==> src/rtl/pic8259_pkg.sv <==
// Shared 8259A control-state encodings and helpers used by the INTA sequencer
// and the cascade-signal logic.
package pic8259_pkg;

    typedef enum logic [1:0] {
        CTL_IDLE = 2'd0,
        CTL_ACK1 = 2'd1,
        CTL_ACK2 = 2'd2,
        CTL_ACK3 = 2'd3
    } control_state_t;

    localparam logic [7:0] CALL_OPCODE = 8'hCD;

    // One-hot level to its number; an empty vector is a spurious request and reports level 7.
    function automatic logic [2:0] bit2num(input logic [7:0] onehot);
        logic [2:0] num;
        num = 3'd7;
        for (int unsigned i = 0; i < 8; i++) begin
            if (onehot[i]) begin
                num = 3'(i);
            end
        end
        return num;
    endfunction

endpackage

==> src/rtl/interrupt_ack_sequencer_inta_edge_sync.sv <==
// Two-flop synchroniser for the asynchronous INTA strobe followed by a
// registered edge detector producing single-cycle fall/rise strobes.
module inta_edge_sync (
    input  logic clock,
    input  logic reset_n,
    input  logic inta_n,
    output logic inta_low,
    output logic fall,
    output logic rise
);

    logic sync_meta;
    logic sync_inta_n;
    logic prev_inta_n;

    always_ff @(posedge clock or negedge reset_n) begin
        if (!reset_n) begin
            sync_meta   <= 1'b1;
            sync_inta_n <= 1'b1;
            prev_inta_n <= 1'b1;
        end else begin
            sync_meta   <= inta_n;
            sync_inta_n <= sync_meta;
            prev_inta_n <= sync_inta_n;
        end
    end

    assign inta_low = ~sync_inta_n;
    assign fall     = prev_inta_n & ~sync_inta_n;
    assign rise     = ~prev_inta_n & sync_inta_n;

endmodule

==> src/rtl/interrupt_ack_sequencer.sv <==
// 8259A interrupt-acknowledge sequencer: walks IDLE/ACK1/ACK2/ACK3 on the
// synchronised INTA strobe and drives the CALL/vector bytes onto the bus.
module interrupt_ack_sequencer
    import pic8259_pkg::*;
(
    input  logic       clock,
    input  logic       reset_n,
    input  logic       inta_n,
    input  logic       init_command,
    input  logic       x86_mode,
    input  logic       auto_eoi_config,
    input  logic       call_interval_4,
    input  logic [7:0] vector_base,
    input  logic [2:0] address_low,
    input  logic [7:0] highest_request,
    input  logic       cascade_output_ack_2_3,
    output logic [1:0] control_state,
    output logic [7:0] acknowledge_interrupt,
    output logic       freeze,
    output logic       latch_in_service,
    output logic       end_of_acknowledge,
    output logic       auto_eoi_pulse,
    output logic [7:0] data_out,
    output logic       data_out_enable
);

    logic inta_low;
    logic fall;
    logic rise;

    inta_edge_sync u_inta_edge_sync (
        .clock    (clock),
        .reset_n  (reset_n),
        .inta_n   (inta_n),
        .inta_low (inta_low),
        .fall     (fall),
        .rise     (rise)
    );

    control_state_t state;
    control_state_t state_next;
    logic [7:0]     ack_next;
    logic           enter_ack;
    logic           leave_ack;
    logic [2:0]     level;
    logic           byte_defined;
    logic [7:0]     byte_value;
    logic           drive;

    always_comb begin
        state_next = state;
        ack_next   = acknowledge_interrupt;
        enter_ack  = 1'b0;
        leave_ack  = 1'b0;
        if (init_command) begin
            state_next = CTL_IDLE;
            ack_next   = '0;
        end else begin
            case (state)
                CTL_IDLE: begin
                    if (fall) begin
                        state_next = CTL_ACK1;
                        ack_next   = highest_request;
                        enter_ack  = 1'b1;
                    end
                end
                CTL_ACK1: begin
                    if (rise) begin
                        state_next = CTL_ACK2;
                    end
                end
                CTL_ACK2: begin
                    if (rise) begin
                        state_next = x86_mode ? CTL_IDLE : CTL_ACK3;
                        leave_ack  = x86_mode;
                    end
                end
                default: begin
                    if (rise) begin
                        state_next = CTL_IDLE;
                        leave_ack  = 1'b1;
                    end
                end
            endcase
        end

        // Bus byte is chosen from the phase being entered so it appears with the state change.
        level        = bit2num(ack_next);
        byte_defined = 1'b0;
        byte_value   = '0;
        case (state_next)
            CTL_ACK1: begin
                if (!x86_mode) begin
                    byte_defined = 1'b1;
                    byte_value   = CALL_OPCODE;
                end
            end
            CTL_ACK2: begin
                byte_defined = 1'b1;
                if (x86_mode) begin
                    byte_value = {vector_base[7:3], level};
                end else if (call_interval_4) begin
                    byte_value = {address_low, level, 2'b00};
                end else begin
                    byte_value = {address_low[2:1], level, 3'b000};
                end
            end
            CTL_ACK3: begin
                byte_defined = 1'b1;
                byte_value   = vector_base;
            end
            default: begin
                byte_defined = 1'b0;
            end
        endcase

        drive = inta_low & byte_defined & cascade_output_ack_2_3;
    end

    always_ff @(posedge clock or negedge reset_n) begin
        if (!reset_n) begin
            state                 <= CTL_IDLE;
            acknowledge_interrupt <= '0;
            freeze                <= 1'b0;
            latch_in_service      <= 1'b0;
            end_of_acknowledge    <= 1'b0;
            auto_eoi_pulse        <= 1'b0;
            data_out              <= '0;
            data_out_enable       <= 1'b0;
        end else begin
            state                 <= state_next;
            acknowledge_interrupt <= ack_next;
            latch_in_service      <= enter_ack;
            end_of_acknowledge    <= leave_ack;
            auto_eoi_pulse        <= leave_ack & auto_eoi_config;
            data_out_enable       <= drive;
            data_out              <= drive ? byte_value : '0;
            if (init_command || leave_ack) begin
                freeze <= 1'b0;
            end else if (enter_ack) begin
                freeze <= 1'b1;
            end
        end
    end

    assign control_state = state;

    a_bus_quiet_when_disabled : assert property (
        @(posedge clock) disable iff (!reset_n) data_out_enable || (data_out == '0));

    a_aeoi_with_eoa : assert property (
        @(posedge clock) disable iff (!reset_n) !auto_eoi_pulse || end_of_acknowledge);

    a_pulses_exclusive : assert property (
        @(posedge clock) disable iff (!reset_n) !(latch_in_service && end_of_acknowledge));

endmodule

==> config.mk <==
export PLATFORM = asap7
export DESIGN_NAME = interrupt_ack_sequencer
export DESIGN_NICKNAME = d
export VERILOG_FILES = /design/src/rtl/pic8259_pkg.sv /design/src/rtl/interrupt_ack_sequencer_inta_edge_sync.sv /design/src/rtl/interrupt_ack_sequencer.sv
export SDC_FILE = /design/constraint.sdc
export NUM_CORES = 1
export LEC_CHECK = 0
export BUFFER_PORTS_ARGS = -buffer_cell BUFx2_ASAP7_75t_R
export CELL_PAD_IN_SITES_DETAIL_PLACEMENT = 0
export CELL_PAD_IN_SITES_GLOBAL_PLACEMENT = 1
export CORE_AREA = 1 1 10.6 10.8
export CORNER = TC
export CTS_CLUSTER_SIZE = 24
export DETAILED_ROUTE_END_ITERATION = 10
export DIE_AREA = 0 0 11.6 11.8
export PLACE_DENSITY_LB_ADDON = 0.15
export REMOVE_ABC_BUFFERS = 1
export SYNTH_ARGS = -nofsm -noshare
export SYNTH_HDL_FRONTEND = slang
export SYNTH_SLANG_ARGS = --single-unit
==> constraint.sdc <==
# times in ps, capacitances in fF
create_clock -name clock -period 510 [get_ports clock]
set_input_delay 25.5 -clock clock [delete_from_list [all_inputs] [get_ports clock]]
set_output_delay 25.5 -clock clock [all_outputs]
set_load 2 [all_outputs]
==> Word-level counts from Yosys, hierarchy flattened <==
Cells that the tools add are included.
{ "totals": {"ff_bits": 26, "inputBits": 27, "out_inout_bits": 23, "wordCells": 62} }
{ "op_classes": {"n_eq_ne": 5, "muxes": 34, "bitwise": 7, "n_reduce_logical": 5} }
{ "op_table": {"columns": ["cell", "n"], "rows": [
  ["two-way mux 8 bit", 6],
  ["two-way mux 3 bit", 8],
  ["one-hot mux 8 bit (3 select lines)", 1],
  ["two-way mux 2 bit", 6],
  ["two-way mux 1 bit", 9],
  ["== test 2 bit, second input constant", 3],
  ["two-way mux 6 bit", 1],
  ["one-hot mux 2 bit (3 select lines)", 1],
  ["bitwise AND 1 bit", 5],
  ["== test 2 x 1 -> 1 bit, second input constant", 2],
  ["one-hot mux 1 bit (2 select lines)", 2],
  ["OR reduction 2 bit", 2],
  ["zero test 2 bit", 1],
  ["inverter 1 bit", 2],
  ["nonzero test 2 bit", 1],
  ["logical OR 1 bit", 1]
]} }

==> Logic depth before layout (Yosys ltp) <==
Gate-level depths: netlist (run 1).
{ "logic_depth": {"ltp_word": 17, "mapped_depth": 9, "ltp_nobuf": 7} }

==> Hierarchy <==
From an unflattened synthesis (run 1), not the netlist that was laid out.
{ "hier_totals": {"cells_unflattened": 155, "hier_area_um2": 21.608} }
{ "modules_own_cells": {"columns": ["module", "instances", "cells_per_inst", "area_per_inst_um2", "seq_area_each_um2"], "rows": [
  ["interrupt_ack_sequencer", 1, 147, 20.062, 8.719],
  ["inta_edge_sync", 1, 8, 1.545, 1.137]
]} }

==> Worst setup path after synthesis (run 1) <==
OpenSTA, ideal clock, no wires.
{ "synth_path": {"path_type": "reg2reg", "from": "register state[1] (netlist: control_state[1])", "to": "register data_out[3]", "setup_time_ps": 8.7, "arrival_ps": 319.2, "required_ps": 501.3, "slack_ps": 182.2, "stages_incl_launch_ff": 9, "path_buffers": 1, "period_less_slack_ps": 327.8, "path_cell_list": "DFFASRHQNx1 INVx4 OR4x1 OA211x2 BUFx6f OR4x1 AO221x1 OA211x2 OR3x2"} }
{ "synth_between": {"word_cells_on_any_way": 30, "classes_between": "eq/ne (5); mux (21); bitwise (2); reduce/logical (2)"} }
{ "synth_lines": {"columns": ["element", "line", "text"], "rows": [
  ["start, declared", "interrupt_ack_sequencer.sv:40", "control_state_t state;"],
  ["start signal, assigned", "interrupt_ack_sequencer.sv:131", "state <= state_next;"],
  ["zero test 2 bit", "interrupt_ack_sequencer.sv:59", "case (state)"],
  ["two-way mux 8 bit", "interrupt_ack_sequencer.sv:59", null],
  ["two-way mux 8 bit", "interrupt_ack_sequencer.sv:55", "if (init_command) begin"],
  ["named net ack_next[3]", "interrupt_ack_sequencer.sv:42", "logic [7:0] ack_next;"],
  ["two-way mux 3 bit (5 in a row)", "pic8259_pkg.sv:19", "if (onehot[i]) begin"],
  ["two-way mux 6 bit", "interrupt_ack_sequencer.sv:102", "end else if (call_interval_4) begin"],
  ["two-way mux 8 bit", "interrupt_ack_sequencer.sv:100", "if (x86_mode) begin"],
  ["one-hot mux 8 bit (3 select lines)", "interrupt_ack_sequencer.sv:91", "case (state_next)"],
  ["two-way mux 8 bit", "interrupt_ack_sequencer.sv:137", "data_out <= drive ? byte_value : '0;"],
  ["end signal, assigned", "interrupt_ack_sequencer.sv:137", null],
  ["end, declared", "interrupt_ack_sequencer.sv:23", "output logic [7:0] data_out,"]
]} }
The timed path passes the listed nets, and every way through them passes these cells.
A chain may end at the register's enable or synchronous reset.

==> Worst setup path in the final report (run 1) <==
{ "layout_path": {"from": "register u_inta_edge_sync.sync_inta_n", "to": "register data_out[3]"} }
{ "layout_between": {"elab_chain_len": 17, "word_cells_on_any_way": 31, "classes_between": "eq/ne (3); mux (22); bitwise (5); reduce/logical (1)"} }
{ "layout_lines": {"columns": ["element", "line", "text"], "rows": [
  ["start, declared", "interrupt_ack_sequencer_inta_edge_sync.sv:13", "logic sync_inta_n;"],
  ["start signal, assigned", "interrupt_ack_sequencer_inta_edge_sync.sv:23", "sync_inta_n <= sync_meta;"],
  ["inverter 1 bit", "interrupt_ack_sequencer_inta_edge_sync.sv:28, interrupt_ack_sequencer_inta_edge_sync.sv:29", null],
  ["bitwise AND 1 bit", "interrupt_ack_sequencer_inta_edge_sync.sv:29", "assign fall = prev_inta_n & ~sync_inta_n;"],
  ["two-way mux 8 bit", "interrupt_ack_sequencer.sv:61", "if (fall) begin"],
  ["two-way mux 8 bit", "interrupt_ack_sequencer.sv:59", null],
  ["two-way mux 8 bit", "interrupt_ack_sequencer.sv:55", null],
  ["two-way mux 3 bit (8 in a row)", "pic8259_pkg.sv:19", null],
  ["two-way mux 6 bit", "interrupt_ack_sequencer.sv:102", null],
  ["two-way mux 8 bit", "interrupt_ack_sequencer.sv:100", null],
  ["one-hot mux 8 bit (3 select lines)", "interrupt_ack_sequencer.sv:91", null],
  ["two-way mux 8 bit (*)", "interrupt_ack_sequencer.sv:137", null]
]} }
Every way passes the cells marked *; elsewhere a longest branch is shown, timed or not.

==> qor.csv, run 1 <==
stage,metric,value,unit
die,die_w,11.6,µm
logic_synthesis,synth_ff_type,DFFASRHQNx1,
layout,diodes,0,
timing,finalSetupTns,0,ps
critical_path,reg2regPathDepth,7,
layout,final_nets,275,
critical_path,end_kind,register,
layout,fill_cells,490,
timing,hold_viol_final,0,
logic_synthesis,ys_ff_latch,26,
critical_path,crit_fanout,14,
drt,totalWireLength,563,µm
timing,fin_skew,5.53,ps
drt,drc,0,
power_and_ir_drop,p_sw,38.0,µW
clock_tree,clock_path_buffers,2,
layout,syn_to_final_growth,31.8,%
drt,drt_iter0_markers,37,
drt,vias_per_cell,5.76,
logic_synthesis,ys_types,35,
critical_path,timing.rr.start,u_inta_edge_sync.sync_inta_n,
logic_synthesis,ys_warn_count,1,
clock_tree,cts_buffers,3,
logic_synthesis,syn_avg_cell_area,0.137,µm²
timing,max_freq,2.52,GHz
critical_path,worstSetupPathType,register to register,
timing,finalCritPeriodShare,77.9,%
placement,dp_hpwl,444,µm
clock_tree,clk_pin_slew_worst_paths,45,ps
grt,grt_overflow,0,
grt,grt_pass1_wl,890,µm
timing,setup_ws,113,ps
critical_path,critical_path_arrival,447,ps
timing,slew_viol_final,0,
drt,via_count,1836,
clock_tree,root_buffer,BUFx2,
drt,drt-wirelength-per-cell,1.76,µm
die,ios,50,
min_path,hp-class,input pin to asynchronous set/reset pin,
layout,mostFrequentLayoutCells,"BUFx2 (63), INVx1 (36), DFFASRHQNx1 (26), TIEHIx1 (26), OA211x2 (11)",
die,die_area,137,µm²
timing,fin_crit,397,ps
power_and_ir_drop,power_frac_seq,39.9,%
logic_synthesis,seq_area_frac_synth,43.7,%
drt,postRouteAntennaNets,0,
grt,grtUsageTotal,5.14,%
logic_synthesis,synth.cell_area,22.5,µm²
placement,post-place-ws,119,ps
power_and_ir_drop,power_frac_clock,29.4,%
die,core-area,92.9,µm²
outcome,status,completed,
run,drv_cap,0,
layout,mostFrequentLayoutCell,BUFx2,
grt,grt_pass1_vias,1714,
clock_tree,cts_tree,done,
power_and_ir_drop,p_leak,20.4,nW
drt,drtPass1Iterations,3,
critical_path,cp.required,559,ps
critical_path,reg2reg_slack,113,ps
placement,gp_congestion,0.520,
logic_synthesis,synthCells,164,
clock_tree,clk_latency,52,ps
clock_tree,h-tree-depth,1,
critical_path,r2r-end,data_out[3],
power_and_ir_drop,p_per_area,3540,mW/mm²
power_and_ir_drop,combPwrFrac,30.7,%
clock_tree,numClockSinks,26,
timing,slew-limit-headroom,60.5,%
power_and_ir_drop,swShare,36.2,%
critical_path,start_kind,register,
timing,tightest_slew,126,ps
timing,final-setup-viol-count,0,
placement,io_buffers,49,
power_and_ir_drop,vdd_ir_drop_max,0.961,mV
die,rows,36,
timing,rsz0062_at_grt,no,
die,die_h,11.8,µm
layout,drive_above_1_share,43.3,%
power_and_ir_drop,p_int,67.1,µW
grt,grt_max_degree,27,
die,start_util,24.3,%
logic_synthesis,synthArstFlopShare,100,%
[power by group through the flow]
stage          clock, mW  sequential (mW)  combinational, mW
5_1_grt           0.0339           0.0422             0.0343
4_1_cts           0.0324           0.0420             0.0322
3_5_place_dp           0           0.0435             0.0311
2_1_floorplan          0           0.0430             0.0200
6_report          0.0309           0.0420             0.0323
3_3_place_gp           0           0.0435             0.0313
[cell type report]
class / instances / area (µm²) / share of cell area, %
sequential: 26 / 9.86 / 33.2
multi-input combinational: 93 / 10.1 / 34.1
inverter: 38 / 1.72 / 5.79
timing repair buffer: 60 / 4.37 / 14.7
clock buffer: 4 / 0.394 / 1.32
tap: 72 / 2.10 / 7.07
tie: 26 / 1.14 / 3.83
[Yosys cell counts (3+ instances only)]
cell type | count | share of area [%]
DFFASRHQNx1 | 26 | 44
OR3x1 | 4 | 1.6
NAND2x1 | 9 | 3.5
AND3x1 | 6 | 2.3
OA21x2 | 7 | 3.2
OR4x1 | 4 | 1.8
AND2x2 | 10 | 3.9
AO21x1 | 8 | 3.1
AND5x1 | 4 | 2.1
AO211x2 | 3 | 3.1
OA211x2 | 11 | 5.7
INVx1 | 36 | 7.0
AO32x1 | 5 | 2.6
BUFx6f | 3 | 1.9
[layer usage]
metal  global-route usage (%)  routed length [µm]  share of wire, %  vias up
M6                          0                   0                 0        0
M3                       9.92                 264                47       86
M4                       1.57                  42               7.5       28
M2                       12.3                 233                41     1015
M5                       1.35                  23               4.1        0
M7                          0                   0                 0        -
M1                          -                   -                 -      707
[through the flow]
stage	hold slack [ps]	instance area (µm²)	util, %	power [mW]	std cells
floorplan	-1.17	22.8	-	0.0631	183
global placement	31.1	28.5	30.7	0.0748	304
detailed placement	31.0	28.5	30.7	0.0746	304
CTS	0.385	29.5	31.7	0.107	316
global route	1.59	29.7	32.0	0.110	319
finish	2.60	29.7	32.0	0.105	319
[critical path, stage by stage (launching register included)]
cell	delay [ps]
DFFASRHQNx1	103
NAND2x2	19
OR3x1	69
OA211x2	61
OR4x1	38
AO221x1	37
OA211x2	34
OR3x2	32
[logic make-up (layout without fill, tap and decap cells)]
family          after synthesis  in the layout  share of synthesized area [%]
simple gates                 51             51                           22.4
buf+inv                      44            102                           11.1
flops                        26             26                           43.7
other cells                   1             26                          0.194
compound gates               42             42                           22.5
[repair_timing]
action                                 4_1_cts  5_1_grt
gates resized for setup                      0        0
setup buffers                                0        0
hold buffers                                 8        3
endpoints found under the hold margin       27        3
[worst max-delay path by stage]
| stage | from | endpoint | cells after the start |
|---|---|---|---|
| after detailed placement | u_inta_edge_sync.sync_inta_n | data_out[3] | 7 |
| final | u_inta_edge_sync.sync_inta_n | data_out[3] | 7 |
| after floorplan | u_inta_edge_sync.sync_inta_n | data_out[3] | 7 |
| after CTS | u_inta_edge_sync.sync_inta_n | data_out[3] | 7 |
| after global placement | u_inta_edge_sync.sync_inta_n | data_out[3] | 7 |
| after global routing | u_inta_edge_sync.sync_inta_n | data_out[3] | 7 |
(Power assumes the default switching activity.)
==> inputs of run 2 (changes only) <==
- clock period: 510 -> 340 ps (I/O delays scaled with it)
==> qor.csv, run 2 (synthesized netlist as in run 1, its figures left out) <==
stage,metric,value,unit,change
layout,drive_above_1_share,49.8,%,was 43.3%
power_and_ir_drop,p_leak,23.4,nW,was 20.4 nW
critical_path,worstSetupPathType,register to register,,unchanged
layout,instances_no_fill,343,,was 319
timing,rsz0062_at_grt,yes,,was no
min_path,hold_end,data_out[5],,
critical_path,reg2regPathDepth,8,,was 7
critical_path,cp.required,391,ps,was 559 ps
timing,max_freq,3.04,GHz,was 2.52 GHz
timing,finalCritPeriodShare,96.9,%,was 77.9%
grt,grt_max_degree,24,,was 27
timing,fin_crit,329,ps,was 397 ps
clock_tree,root_buffer,BUFx2,,unchanged
timing,hold_viol_final,0,,unchanged
drt,drt-wirelength-per-cell,1.69,µm,was 1.76 µm
critical_path,end_kind,register,,unchanged
clock_tree,clock_path_buffers,2,,unchanged
grt,busiest_layer,M2,,unchanged
layout,multiInputGateArea,10.3,µm²,was 10.1 µm²
critical_path,start_kind,register,,unchanged
drt,drt_iter0_markers,19,,was 37
grt,grtUsageTotal,5.18,%,was 5.14%
drt,via_count,1934,,was 1836
clock_tree,clk_pin_slew_worst_paths,49,ps,was 45 ps
placement,dp_hpwl,434,µm,was 444 µm
drt,postRouteAntennaNets,0,,unchanged
clock_tree,clk_latency,53,ps,was 52 ps
drt,drc,0,,unchanged
die,ios,50,,unchanged
power_and_ir_drop,power.total,158,µW,was 105 µW
min_path,min_path_cells,3,,
min_path,hp-class,input pin to register,,was input pin to asynchronous set/reset pin
critical_path,timing.rr.start,control_state[0],,was u_inta_edge_sync.sync_inta_n
grt,grt_pass1_wl,905,µm,was 890 µm
critical_path,path_cells,NAND2x2 > OR3x1 > BUFx6f > AO211x2 > OA211x2 > AO21x2 > OR3x1 > OA211x2,,was NAND2x2 > OR3x1 > OA211x2 > OR4x1 > AO221x1 > OA211x2 > OR3x2
critical_path,crit_fanout,8,,was 14
grt,grtUsagem2,11.5,%,was 12.3%
drt,totalWireLength,581,µm,was 563 µm
timing,fin_skew,5.77,ps,was 5.53 ps
critical_path,critical_path_arrival,380,ps,was 447 ps
die,rows,36,,unchanged
layout,mostFrequentLayoutCell,BUFx2,,unchanged
timing,fin_hold_ws,4.30,ps,was 2.60 ps
clock_tree,cts_buffers,3,,unchanged
timing,slew_viol_final,0,,unchanged
placement,placed_cells,312,,was 304
critical_path,reg2reg_slack,11,ps,was 113 ps
min_path,min-delay-start,address_low[0],,
clock_tree,numClockSinks,26,,unchanged
layout,seq_area,9.86,µm²,unchanged
clock_tree,cts_tree,done,,unchanged
die,start_util,24.3,%,unchanged
critical_path,slowest_delay,81,ps,was 103 ps
placement,gp_congestion,0.536,,was 0.520
layout,syn_to_final_growth,41.1,%,was 31.8%
power_and_ir_drop,p_per_area,4960,mW/mm²,was 3540 mW/mm²
critical_path,r2r-end,data_out[4],,was data_out[3]
grt,grt_use_m4,1.51,%,was 1.57%
layout,finish.utilization,34.2,%,was 32.0%
layout,fill_cells,487,,was 490
drt,drtPass1Iterations,4,,was 3
clock_tree,h-tree-depth,1,,unchanged
die,die_area,137,µm²,unchanged
layout,mostFrequentLayoutCells,"BUFx2 (74), INVx1 (35), DFFASRHQNx1 (26), TIEHIx1 (26), OA211x2 (12)",,"was BUFx2 (63), INVx1 (36), DFFASRHQNx1 (26), TIEHIx1 (26), OA211x2 (11)"
power_and_ir_drop,vdd_ir_drop_max,1.36,mV,was 0.961 mV
placement,io_buffers,49,,unchanged
timing,tightest_slew,105,ps,was 126 ps
die,die_h,11.8,µm,unchanged
run,drv_cap,0,,unchanged
timing,slew-limit-headroom,67.3,%,was 60.5%
grt,grt_overflow,0,,unchanged
critical_path,cpMaxStageDelayCell,DFFASRHQNx1,,unchanged
drt,vias_per_cell,5.64,,was 5.76
layout,final_nets,299,,was 275
timing,final-setup-viol-count,0,,unchanged
die,die_w,11.6,µm,unchanged
grt,m3_usage,10.8,%,was 9.92%
die,core-area,92.9,µm²,unchanged
outcome,status,completed,,unchanged
grt,grt_pass1_vias,1873,,was 1714
layout,diodes,0,,unchanged
==> run 2: through the flow <==
stage	setup WS (ps)	setup TNS [ps]	instance area, µm²
final	10.6	0	31.8
after global routing	-0.490	-0.490	31.8
after CTS	2.46	0	31.1
after detailed placement	13.8	0	29.3
after global placement	6.81	0	29.3
after floorplan	-24.6	-36.3	22.8
==> run 2: worst max path at each step <==
stage | start | end | slack, ps | cells after the start
floorplan | u_inta_edge_sync.sync_inta_n | data_out[3] | -25 | 7
global placement | control_state[0] | data_out[5] | 7 | 8
detailed placement | control_state[0] | data_out[5] | 14 | 8
CTS | control_state[0] | data_out[5] | 2 | 8
global route | control_state[0] | data_out[4] | -0.5 | 8
finish | control_state[0] | data_out[4] | 11 | 8
==> run 2: critical path: cells and delay by family (launching register included) <==
kind                   cells  cell delay (ps)
AO/OA/AOI/OAI              4              137
AND/OR/NAND/NOR            3               81
buffers and inverters      1               25
flip-flops                 1               81
==> run 2: repair_timing <==
item,in CTS,in global routing
setup buffers,0,4
hold buffers,21,1
hold endpoints to repair,36,2
setup endpoints to repair,0,4
gates resized for setup,0,5
==> run 2: where the power goes <==
part           leakage (nW)  switching (mW)  internal [mW]
logic                  19.2          0.0289         0.0269
clock network         0.281          0.0293         0.0105
registers              3.91         0.00283         0.0593
total                  23.4          0.0611         0.0967
==> run 2: routing by layer <==
metal	wire length [µm]	share of wire, %	up-vias
M1	-	-	758
M2	233	40	1054
M3	281	48	99
M4	45	7.7	23
M5	21	3.6	0
M6	0	0	0
M7	0	0	-
==> run 2: layout make-up <==
cell class                 count  share of cell area (%)
inverter                      38                    5.46
clock inverter                 1                   0.229
clock buffer                   3                   0.688
tap                           72                    6.60
multi-input combinational     94                    32.5
tie                           26                    3.58
timing repair buffer          83                    19.9
sequential                    26                    31.0
==> inputs of run 3 (changes only) <==
- CORE_AREA: 1 1 10.6 10.8 -> 1 1 13.4 8.7
- DIE_AREA: 0 0 11.6 11.8 -> 0 0 14.4 9.7
- PLACE_DENSITY_LB_ADDON: 0.15 -> 0.2
==> qor.csv, run 3 (synthesized netlist as in run 1, its figures left out) <==
stage,metric,value,unit,change
critical_path,path_buf_inv,0,,was 1
drt,drc,0,,unchanged
power_and_ir_drop,power.total,163,µW,was 158 µW
timing,slew-limit-headroom,62.5,%,was 67.3%
critical_path,path_cells,NAND2x2 > OR3x2 > OA211x2 > OR4x1 > AO221x1 > OA211x2 > OR3x2,,was NAND2x2 > OR3x1 > BUFx6f > AO211x2 > OA211x2 > AO21x2 > OR3x1 > OA211x2
layout,finish.utilization,32.8,%,was 34.2%
layout,final_cell_area,30.7,µm²,was 31.8 µm²
clock_tree,post-cts-setup-buffers,0,,unchanged
critical_path,end_kind,register,,unchanged
die,core-area,93.5,µm²,was 92.9 µm²
power_and_ir_drop,power_frac_clock,28.9,%,was 25.2%
timing,final-setup-viol-count,0,,unchanged
critical_path,path_delay_family,simple AND/OR/NAND/NOR gates,,was compound AO/OA/AOI/OAI gates
power_and_ir_drop,p_per_area,5310,mW/mm²,was 4960 mW/mm²
drt,totalWireLength,575,µm,was 581 µm
critical_path,start_kind,register,,unchanged
drt,vias_per_cell,6.07,,was 5.64
drt,highest_layer,M5,,unchanged
clock_tree,h-tree-depth,1,,unchanged
die,die_area,140,µm²,was 137 µm²
drt,postRouteAntennaNets,0,,unchanged
layout,mostFrequentLayoutCell,BUFx2,,unchanged
placement,post-place-ws,1.02,ps,was 13.8 ps
die,rows,28,,was 36
timing,setup_ws,9.42,ps,was 10.6 ps
clock_tree,cts_buffers,3,,unchanged
power_and_ir_drop,swShare,37.1,%,was 38.7%
critical_path,worstSetupPathType,register to register,,unchanged
drt,drt-wirelength-per-cell,1.79,µm,was 1.69 µm
placement,placed_area,28.9,µm²,was 29.3 µm²
die,start_util,24.1,%,was 24.3%
power_and_ir_drop,vdd_ir_drop_max,1.73,mV,was 1.36 mV
critical_path,crit_fanout,9,,was 8
drt,drtPass1Iterations,4,,unchanged
die,ios,50,,unchanged
grt,grtUsageTotal,5.13,%,was 5.18%
timing,finalCritPeriodShare,97.2,%,was 96.9%
grt,grt_pass1_wl,910,µm,was 905 µm
critical_path,startpoint,control_state[0],,unchanged
clock_tree,clk_latency,56,ps,was 53 ps
timing,fin_skew,3.02,ps,was 5.77 ps
timing,slew_viol_final,0,,unchanged
power_and_ir_drop,p_int,103,µW,was 96.7 µW
placement,placed_cells,298,,was 312
drt,routed-wl-m3,222,µm,was 281 µm
run,drv_cap,0,,unchanged
clock_tree,numClockSinks,26,,unchanged
min_path,min-delay-start,address_low[2],,was address_low[0]
critical_path,critical_path_arrival,383,ps,was 380 ps
power_and_ir_drop,power_frac_seq,38.2,%,was 39.4%
timing,finalSetupTns,0,ps,unchanged
critical_path,timing.rr.start,control_state[0],,unchanged
drt,via_count,1950,,was 1934
timing,max_freq,3.02,GHz,was 3.04 GHz
clock_tree,clock_path_buffers,2,,unchanged
timing,fin_hold_ws,2.35,ps,was 4.30 ps
outcome,status,completed,,unchanged
power_and_ir_drop,p_leak,22.4,nW,was 23.4 nW
layout,instances_no_fill,321,,was 343
clock_tree,clk_pin_slew_worst_paths,28,ps,was 49 ps
critical_path,cpMaxStageDelayCell,DFFASRHQNx1,,unchanged
placement,io_buffers,49,,unchanged
placement,gp_congestion,0.514,,was 0.536
timing,rsz0062_at_grt,no,,was yes
die,die_h,9.70,µm,was 11.8 µm
clock_tree,root_buffer,BUFx4,,was BUFx2
layout,final_nets,293,,was 299
layout,drive_above_1_share,47.5,%,was 49.8%
layout,syn_to_final_growth,36.2,%,was 41.1%
critical_path,cp.required,392,ps,was 391 ps
layout,mostFrequentLayoutCells,"BUFx2 (68), INVx1 (36), DFFASRHQNx1 (26), TIEHIx1 (26), OA211x2 (11)",,"was BUFx2 (74), INVx1 (35), DFFASRHQNx1 (26), TIEHIx1 (26), OA211x2 (12)"
clock_tree,cts_tree,done,,unchanged
timing,hold_viol_final,0,,unchanged
layout,diodes,0,,unchanged
placement,dp_hpwl,450,µm,was 434 µm
critical_path,slowest_delay,74,ps,was 81 ps
timing,tightest_slew,120,ps,was 105 ps
power_and_ir_drop,p_sw,60.6,µW,was 61.1 µW
drt,wl_m2,272,µm,was 233 µm
grt,grt_max_degree,24,,unchanged
timing,fin_crit,331,ps,was 329 ps
min_path,hp-class,input pin to register,,unchanged
power_and_ir_drop,combPwrFrac,32.9,%,was 35.4%
die,die_w,14.4,µm,was 11.6 µm
drt,wl_m4,49,µm,was 45 µm
grt,grt_overflow,0,,unchanged
grt,grt_pass1_vias,1857,,was 1873
drt,drt_iter0_markers,40,,was 19
-- run 3: power groups by stage --
stage | sequential, mW | combinational [mW] | clock (mW)
final | 0.0622 | 0.0537 | 0.0472
after global routing | 0.0624 | 0.0569 | 0.0514
after CTS | 0.0623 | 0.0539 | 0.0492
after detailed placement | 0.0641 | 0.0502 | 0
after global placement | 0.0643 | 0.0501 | 0
after floorplan | 0.0646 | 0.0301 | 0
-- run 3: worst min-delay path, stage by stage --
cell	delay (ps)
BUFx2	16
NAND2x1	12
AOI21x1	9
OA21x2	23
-- run 3: final cells by class --
cell class / count / area (µm²)
Tap cell: 56 / 1.63
Multi-Input combinational cell: 93 / 10.1
Timing Repair Buffer: 78 / 5.83
Clock inverter: 1 / 0.0729
Clock buffer: 3 / 0.306
Tie cell: 26 / 1.14
Fill cell: 483 / 62.8
Sequential cell: 26 / 9.86
Inverter: 38 / 1.72
-- run 3: repair_timing --
item | CTS | global route
hold buffers | 19 | 0
endpoints found under the setup margin | 1 | 0
endpoints found under the hold margin | 36 | 0
resized for setup | 1 | 0
-- run 3: path summary, 6_finish.rpt --
check	end	slack [ps]	cells after the start
max in group asynchronous	acknowledge_interrupt[4]	271	5
min in group asynchronous	u_inta_edge_sync.sync_inta_n	15	5
min reg2reg	u_inta_edge_sync.sync_inta_n	47	1
max reg2reg	data_out[3]	9	7
max	data_out[3]	9	7
min	data_out[7]	2	4
-- run 3: layer usage --
layer,GRT usage (%),vias to the layer above
M7,0,-
M4,2.33,33
M2,13.4,1060
M5,1.95,0
M3,7.79,114
M6,0,0
M1,-,743
